$ cat config.mk
export PLATFORM = ihp-sg13g2
export DESIGN_NAME = wb_line_sram
export DESIGN_NICKNAME = d
export VERILOG_FILES = /design/src/rtl/wb_line_sram.sv
export SDC_FILE = /design/constraint.sdc
export NUM_CORES = 1
export LEC_CHECK = 0
export BUFFER_PORTS_ARGS = -buffer_cell sg13g2_buf_2
export CORE_MARGIN = 25
export CORE_UTILIZATION = 38
export CTS_BUF_LIST = sg13g2_buf_8
export CTS_CLUSTER_DIAMETER = 80
export CTS_CLUSTER_SIZE = 4
export DETAILED_ROUTE_END_ITERATION = 10
export PLACE_DENSITY_LB_ADDON = 0.05
export SYNTH_ARGS = -nofsm -noshare
export SYNTH_HDL_FRONTEND = slang
export SYNTH_SLANG_ARGS = --single-unit
$ cat constraint.sdc
create_clock -name clk -period 5.54 [get_ports clk]
set_input_delay 0.277 -clock clk [delete_from_list [all_inputs] [get_ports clk]]
set_output_delay 0.277 -clock clk [all_outputs]
set_load 0.03 [all_outputs]
$ cat src/rtl/wb_line_sram.sv
`default_nettype none
// ============================================================================
// wb_line_sram : Wishbone classic slave serving full cache-line reads and
//                byte-masked writes from a narrower synchronous SRAM.
// Revision     : 1.0
// ============================================================================
module wb_line_sram #(
  parameter int LINE_WIDTH       = 128,
  parameter int ADDR_WIDTH       = 32,
  parameter int ADDR_GRANULARITY = 8,
  parameter int MEM_WIDTH        = 32,
  parameter int MEM_LINES        = 4096,
  localparam int BEATS           = LINE_WIDTH / MEM_WIDTH,
  localparam int MEM_ADDR_WIDTH  = $clog2(MEM_LINES * BEATS)
) (
  input  logic                                     clk,
  input  logic                                     rst,
  input  logic [ADDR_WIDTH-1:0]                    wb_adr_i,
  input  logic [LINE_WIDTH-1:0]                    wb_dat_i,
  output logic [LINE_WIDTH-1:0]                    wb_dat_o,
  input  logic                                     wb_we_i,
  input  logic [LINE_WIDTH/ADDR_GRANULARITY-1:0]   wb_sel_i,
  input  logic                                     wb_stb_i,
  input  logic                                     wb_cyc_i,
  output logic                                     wb_ack_o,
  output logic                                     wb_err_o,
  output logic                                     wb_rty_o,
  output logic                                     mem_en,
  output logic                                     mem_we,
  output logic [MEM_ADDR_WIDTH-1:0]                mem_addr,
  output logic [MEM_WIDTH/ADDR_GRANULARITY-1:0]    mem_be,
  output logic [MEM_WIDTH-1:0]                     mem_wdata,
  input  logic [MEM_WIDTH-1:0]                     mem_rdata
);

  localparam int SEL_WIDTH = LINE_WIDTH / ADDR_GRANULARITY;
  localparam int BE_WIDTH  = MEM_WIDTH / ADDR_GRANULARITY;
  localparam int BEAT_W    = $clog2(BEATS);
  localparam int LINE_OFF  = $clog2(SEL_WIDTH);
  localparam int IDX_W     = ADDR_WIDTH - LINE_OFF;
  localparam int LINE_W    = MEM_ADDR_WIDTH - BEAT_W;

  typedef enum logic [2:0] {
    S_IDLE    = 3'd0,
    S_RD      = 3'd1,
    S_RD_LAST = 3'd2,
    S_WR      = 3'd3,
    S_ACK     = 3'd4,
    S_ERR     = 3'd5
  } state_t;

  state_t                r_state;
  state_t                w_next;
  logic [LINE_W-1:0]     r_line;
  logic [SEL_WIDTH-1:0]  r_sel;
  logic [LINE_WIDTH-1:0] r_dat;
  logic [LINE_WIDTH-1:0] r_buf;
  logic [BEATS-1:0]      r_mask;
  logic [BEAT_W-1:0]     r_beat;

  logic                  w_req;
  logic                  w_oob;
  logic                  w_capture;
  logic [IDX_W-1:0]      w_idx;
  logic [BEATS-1:0]      w_req_mask;
  logic [BEATS-1:0]      w_mask_clr;
  logic [BEAT_W-1:0]     w_wr_beat;
  logic [BEAT_W-1:0]     w_cap_idx;
  logic [BE_WIDTH-1:0]   w_sel_beat [BEATS];
  logic [MEM_WIDTH-1:0]  w_dat_beat [BEATS];
  logic                  w_unused;

  assign w_req     = wb_cyc_i & wb_stb_i;
  assign w_idx     = wb_adr_i[ADDR_WIDTH-1:LINE_OFF];
  assign w_oob     = (w_idx >= IDX_W'(MEM_LINES));
  assign w_unused  = &{1'b0, wb_adr_i[LINE_OFF-1:0]};
  assign w_cap_idx = r_beat - BEAT_W'(1);

  // Capture lags issue by one cycle; in RD_LAST the beat counter has wrapped to 0,
  // so r_beat-1 names the final slice.
  assign w_capture = wb_cyc_i &&
                     (((r_state == S_RD) && (r_beat != '0)) || (r_state == S_RD_LAST));

  generate
    for (genvar k = 0; k < BEATS; k++) begin : g_beat
      assign w_req_mask[k] = |wb_sel_i[k*BE_WIDTH +: BE_WIDTH];
      assign w_sel_beat[k] = r_sel[k*BE_WIDTH +: BE_WIDTH];
      assign w_dat_beat[k] = r_dat[k*MEM_WIDTH +: MEM_WIDTH];
    end
  endgenerate

  always_comb begin
    w_wr_beat = '0;
    for (int i = BEATS - 1; i >= 0; i--) begin
      if (r_mask[i]) w_wr_beat = BEAT_W'(i);
    end
  end

  assign w_mask_clr = r_mask & ~(BEATS'(1) << w_wr_beat);

  always_ff @(posedge clk or posedge rst) begin
    if (rst) r_state <= S_IDLE;
    else     r_state <= w_next;
  end

  always_comb begin
    w_next = r_state;
    case (r_state)
      S_IDLE: begin
        if (w_req) begin
          if (w_oob)                     w_next = S_ERR;
          else if (!wb_we_i)             w_next = S_RD;
          else if (w_req_mask == '0)     w_next = S_ACK;
          else                           w_next = S_WR;
        end
      end
      S_RD: begin
        if (!wb_cyc_i)                           w_next = S_IDLE;
        else if (r_beat == BEAT_W'(BEATS - 1))   w_next = S_RD_LAST;
      end
      S_RD_LAST: w_next = wb_cyc_i ? S_ACK : S_IDLE;
      S_WR: begin
        if (!wb_cyc_i)               w_next = S_IDLE;
        else if (w_mask_clr == '0)   w_next = S_ACK;
      end
      S_ACK:   w_next = S_IDLE;
      S_ERR:   w_next = S_IDLE;
      default: w_next = S_IDLE;
    endcase
  end

  always_ff @(posedge clk or posedge rst) begin
    if (rst) begin
      r_line <= '0;
      r_sel  <= '0;
      r_dat  <= '0;
      r_mask <= '0;
      r_beat <= '0;
      r_buf  <= '0;
    end else begin
      case (r_state)
        S_IDLE: begin
          if (w_req) begin
            r_line <= w_idx[LINE_W-1:0];
            r_sel  <= wb_sel_i;
            r_dat  <= wb_dat_i;
            r_mask <= wb_we_i ? w_req_mask : '0;
            r_beat <= '0;
          end
        end
        S_RD:    if (wb_cyc_i) r_beat <= r_beat + BEAT_W'(1);
        S_WR:    if (wb_cyc_i) r_mask <= w_mask_clr;
        default: ;
      endcase
      if (w_capture) begin
        for (int i = 0; i < BEATS; i++) begin
          if (w_cap_idx == BEAT_W'(i)) r_buf[i*MEM_WIDTH +: MEM_WIDTH] <= mem_rdata;
        end
      end
    end
  end

  // SRAM strobes are gated by cyc so an abort stops issue in the same cycle.
  always_comb begin
    mem_en    = 1'b0;
    mem_we    = 1'b0;
    mem_addr  = '0;
    mem_be    = '0;
    mem_wdata = '0;
    if (wb_cyc_i) begin
      case (r_state)
        S_RD: begin
          mem_en   = 1'b1;
          mem_addr = {r_line, r_beat};
        end
        S_WR: begin
          mem_en    = 1'b1;
          mem_we    = 1'b1;
          mem_addr  = {r_line, w_wr_beat};
          mem_be    = w_sel_beat[w_wr_beat];
          mem_wdata = w_dat_beat[w_wr_beat];
        end
        default: ;
      endcase
    end
  end

  assign wb_ack_o = (r_state == S_ACK);
  assign wb_err_o = (r_state == S_ERR);
  assign wb_rty_o = 1'b0;
  assign wb_dat_o = r_buf;

endmodule
`default_nettype wire

Word level (Yosys, flattened, before mapping):

Cells that the tools add are included.

* register bits: 293
* input port bits: 213
* logic and storage cells: 93

* add/subtract/negate cells: 2
* order comparisons: 2
* equality and inequality tests: 14
* shifts and indexed selects: 1
* multiplexer cells: 37
* bitwise gates (word level): 4
* reductions and logical operators: 23

Operators with widths (count)
* 32-bit two-way mux: 4
* 32-bit binary-select mux with 2-bit select: 1
* 28-bit by 13-bit >= comparator with 1-bit output (second input constant): 1
* 4-bit two-way mux: 7
* 14-bit one-hot mux with 2 select lines: 1
* 3-bit two-way mux: 9
* 4-bit OR reduction: 4
* 14-bit two-way mux: 1
* 2-bit two-way mux: 6
* 3-bit one-hot mux with 4 select lines: 1
* 2-bit AND reduction: 5
* 3-bit AND reduction: 3
* 4-bit binary-select mux with 2-bit select: 1
* 4-bit logical NOT: 2
* 4-bit one-hot mux with 2 select lines: 1
* 2-bit == test (second input constant): 3
* 3-bit by 2-bit == test with 1-bit output (second input constant): 2
* 3-bit == test (second input constant): 2
* 2-bit inequality test (second input constant): 3
* 2-bit nonzero test: 3
* 4-bit AND: 1
* 1-bit two-way mux: 4
* 4-bit inverter: 1
* 2-bit one-hot mux with 2 select lines: 1
* 15 further kinds: 16

Depth between registers and ports, before layout:

* depth after elaboration: 11
* mapped depth: 8
* gate-level depth less buffers: 6

Worst setup path before layout:

Ideal clock, no wire load.

* kind: input -> output
* from: in wb_cyc_i
* to: out mem_be[0]
* data arrival time: 1022 ps
* data required time: 5263 ps
* setup slack: 4241 ps
* stages: 6
* buffers on the path: 3
* path through: nand2b_1 buf_4 or2_1 buf_2 buf_1 a21oi_1

* word-level cells in the longest chain between the ends: 1

RTL lines
* start: declaration: line 24 `input logic wb_cyc_i,`
* 4-bit two-way mux: line 170 `if (wb_cyc_i) begin`
* end: declaration: line 31 `output logic [MEM_WIDTH/ADDR_GRANULARITY-1:0] mem_be,`

No other way between the ends.

Worst setup path after layout:

* from: reg r_mask[3]
* to: out mem_wdata[24]

* word-level cells in the longest chain between the ends: 10

RTL lines
* start: declaration: line 58 `logic [BEATS-1:0] r_mask;`
* start signal: assignment: line 147 `r_mask <= wb_we_i ? w_req_mask : '0;`
* start signal: assignment: line 152 `S_WR: if (wb_cyc_i) r_mask <= w_mask_clr;`
* 2-bit two-way mux (4 in a row): line 95 `if (r_mask[i]) w_wr_beat = BEAT_W'(i);`
* 2-bit inverter with 3-bit output (not written as such): line 181 `mem_wdata = w_dat_beat[w_wr_beat];`
* 32-bit binary-select mux with 2-bit select: line 181
* 32-bit two-way mux (not written as such) (2 in a row): line 181
* 32-bit two-way mux: line 171 `case (r_state)`
* 32-bit two-way mux: line 170
* end: declaration: line 32 `output logic [MEM_WIDTH-1:0] mem_wdata,`

No other way between the ends. The select of a mux whose other input is x is not followed.

==> results.rst <==
.. list-table::
   :header-rows: 1

   * - Metric
     - Value
   * - Number of vias after detailed routing
     - ~8.4k
   * - Layout area overhead
     - 24.3%
   * - Post-CTS sizing
     - 0
   * - Worst Max-Slew Pin Slew
     - approximately 0.54 ns
   * - Die boundary height
     - 297 um
   * - Time the final worst path needs with I/O delays and setup
     - 2.55 ns
   * - Cell count after synthesis
     - 885
   * - CP Capture Type
     - output pin
   * - Number of nets with antenna violations after routing
     - 0
   * - Leading cell types by total area after synthesis
     - dfrbpq_1 62%, mux2_1 25%, buf_8 2.5%
   * - Path type of the worst min-delay path
     - input pin to register
   * - Count of H-tree levels built during CTS
     - 4
   * - Clk slew on worst S/H paths
     - 0.03 ns
   * - Number of buffers inserted by port buffering
     - 390
   * - Worst setup SP type
     - register
   * - Initial core utilization
     - 38.9%
   * - Placer congestion estimate
     - roughly 0.6
   * - Endpoints failing hold
     - 0
   * - Total number of placement rows
     - 64
   * - Number of antenna violations at the first check in global routing
     - 0
   * - Synthesis warning total
     - 1
   * - Number of hold buffers added after CTS
     - 0
   * - Maximum frequency from static timing analysis
     - 0.393 GHz
   * - Cell seen most often among critical-path stages
     - buf_1
   * - Clock tree root driver cell
     - buf_8
   * - Share of the synthesized area in the top cell type
     - 62.0%
   * - Setup repair after global routing missed its margin
     - false
   * - Worst hold path stage count
     - 2
   * - FF-to-FF Start
     - r_state[2]
   * - Hold path startpoint
     - wb_dat_i[92]
   * - Total count of max-transition violations in the final report
     - 0
   * - Overflow left after global routing
     - 0
   * - Syn_nets
     - 1098
   * - Library cell with the largest summed area after synthesis
     - dfrbpq_1
   * - Synthesized area per cell
     - 26.2 um2
   * - Finished Core Util
     - between 40% and 50%
   * - Tot GR Track Use
     - between 8 and 9%
   * - Area of the core
     - roughly 0.06 mm2
   * - P_leak
     - between 2000 and 2500 nW
   * - Post-CTS Repair Setup Buffers
     - 0
   * - Worst rel slew slack
     - 78.6%
   * - Synthesized flop and latch total
     - around 290
   * - Number of nets in the final layout
     - 1633
   * - Crit path buffers/inverters
     - 4
   * - Die ar.
     - 0.0881 mm2
   * - Outcome
     - complete, but fails checks
   * - Arrival time at the worst endpoint
     - 2.27 ns
   * - Clock skew
     - 0.00787 ns
   * - Iteration count of the initial detailed-routing pass
     - 4
   * - Fraction of layout instances using a drive strength above 1
     - 34.9%
   * - Die Width
     - just under 300 um
   * - Sequential area share after synthesis
     - 62.0%
   * - Post-placement setup slack
     - approximately 3 ns
   * - DRT Wirelength
     - 55800 um
   * - Reg2Reg Capture Point
     - r_dat[115]
   * - Count of maximum capacitance violations
     - 0
   * - DP Wirelength
     - 44900 um
   * - First-pass GRT wire length
     - 80000 um
   * - End point of the worst hold path
     - r_dat[92]
   * - Cell with the largest stage delay on the worst path
     - a21oi_1
   * - Setup tns final
     - 0 ns
   * - Violations in the final reports
     - fanout limit
   * - Startpoint-to-endpoint class of the critical path
     - register to output pin
   * - Worst hold margin
     - 0.138 ns
   * - CTS tree
     - done
   * - Largest net degree at the start of global routing
     - 17
   * - Worst-skew pair later-pin latency
     - 0.33 ns
   * - Number of top-level pins
     - 396
   * - Worst IR Drop VDD
     - around 3.5 mV
   * - Kind of cell adding the most delay to the critical path
     - buffers and inverters
   * - DRC
     - 0
   * - Number of max-fanout violations in the final report
     - 1
   * - Maximum fanout encountered on the critical timing path
     - 8
   * - Setup-violating endpoint count in the final report
     - 0
   * - Well-tap cell count
     - 0
   * - Number of CTS-inserted buffers
     - 91
   * - Netlist area before placement
     - 0.0231 mm2
   * - Worst reg2reg path depth
     - 8
   * - Power density of the placed cells
     - 310 mW/mm2
   * - Diode insertion count for antenna repair
     - 0
   * - Mean routed wirelength per cell
     - 39.1 um
   * - Number of unique standard cell types used by synthesis
     - 34
   * - Via-per-instance ratio
     - 5.90
   * - Number of clock sinks
     - 293
   * - Worst endpoint required time
     - about 5.3 ns
   * - Worst stage delay on the critical path
     - ~0.30 ns
   * - Period Utilization, post-route
     - 46.0%
   * - Maximum buffer depth of the clock tree
     - 3
   * - Via count of the first global-routing pass
     - 9726
   * - Iter 0 DRT Violations
     - 357
   * - Slack of the critical path
     - 2.99 ns
   * - Cell-by-cell listing of the critical path
     - nand2b_1 -> a21oi_1 -> buf_1 -> buf_1 -> buf_1 -> mux2_1 -> nand2_1 -> a21oi_1 -> buf_2
   * - Worst-case register-to-register setup slack
     - 3.26 ns
[worst register-to-register path, stage delays in order, from the launching register on]
cell	delay (ns)
dfrbpq_1	0.19
nand2b_1	0.24
nor4_2	0.27
buf_1	0.28
buf_1	0.24
buf_1	0.25
buf_1	0.25
buf_1	0.25
mux2_1	0.20
[layer usage]
metal | wire (um) | track usage, %
Metal3 | 29400 | 15.7
Metal5 | 0 | 0
Metal4 | 330 | 0.0434
Metal2 | 26000 | 17.0
[registers in the layout, indices dropped and copies added (netlist names)]
register,count
r_beat,2
r_dat,128
r_line,12
r_mask,4
r_sel,16
r_state,3
wb_dat_o,128
[worst max path at each step]
stage,from,end,depth (start not counted)
global placement,wb_cyc_i,r_dat[84],9
CTS,r_mask[3],mem_wdata[24],9
finish,r_mask[3],mem_wdata[24],9
global route,r_mask[3],mem_wdata[23],9
detailed placement,wb_cyc_i,r_dat[83],9
floorplan,rst,r_beat[0],1
[synth_stat cells (all sizes together)]
| cell | instances |
|---|---|
| nor3 | 7 |
| and2 | 13 |
| mux2 | 321 |
| buf | 62 |
| xnor2 | 1 |
| or3 | 1 |
| nor2b | 5 |
| o21ai | 13 |
| and4 | 1 |
| nor2 | 12 |
| nand3b | 2 |
| nor4 | 9 |
| nand4 | 2 |
| inv | 9 |
| a22oi | 39 |
| nand3 | 3 |
| nand2b | 3 |
| a221oi | 1 |
| tielo | 1 |
| nand2 | 46 |
| a21oi | 39 |
| or2 | 2 |
| dfrbpq | 293 |
[stage by stage]
| stage | std cells | cell area (um2) | total power [mW] |
|---|---|---|---|
| after floorplan | 885 | 23100 | 6.38 |
| after global routing | 1426 | 28800 | 9.34 |
| after global placement | 1327 | 26500 | 7.03 |
| after CTS | 1426 | 28800 | 8.99 |
| final | 1426 | 28800 | 8.93 |
| after detailed placement | 1327 | 26500 | 7.03 |
[cells by family (layout without fill, tap and decap cells)]
group | Yosys count | count (layout) | share of synthesized area (%)
and+or+nand+nor | 106 | 106 | 4.01
xor gates and xnor gates | 1 | 1 | 0.0627
muxes | 321 | 321 | 25.2
AOI/OAI and AO/OA | 92 | 92 | 3.93
buffers and inverters | 71 | 612 | 4.77
DFF | 293 | 293 | 62.0
other | 1 | 1 | 0.0314
[report_power, final]
part	switching (mW)	internal (mW)	total, mW
combinational	1.18	1.14	2.32
sequential	0.355	4.30	4.66
clock	0.666	1.28	1.95
total	2.20	6.72	8.93
[cell type report]
| cell class | instances | area (um2) |
|---|---|---|
| fill | 3333 | 30800 |
| clock inverter | 2 | 12.7 |
| timing repair buffer | 504 | 4370 |
| multi-input combinational | 520 | 7680 |
| clock buffer | 97 | 2290 |
| sequential | 293 | 14400 |
| tie | 1 | 7.26 |
| inverter | 9 | 50.8 |
[cells in the final DEF, fill, tap and decap left out]
cell type and count:
a21oi_1 39, a221oi_1 1, a22oi_1 39, and2_1 13, and4_1 1, buf_1 114
buf_2 390, buf_8 97, dfrbpq_1 293, inv_1 9, inv_2 2, mux2_1 319
mux2_2 2, nand2_1 45, nand2_2 1, nand2b_1 3, nand3_1 3, nand3b_1 2
nand4_1 2, nor2_1 11, nor2_2 1, nor2b_1 5, nor3_1 5, nor3_2 2
nor4_1 8, nor4_2 1, o21ai_1 13, or2_1 1, or2_2 1, or3_1 1
tielo 1, xnor2_1 1
Power figures use the tool's default switching activity.
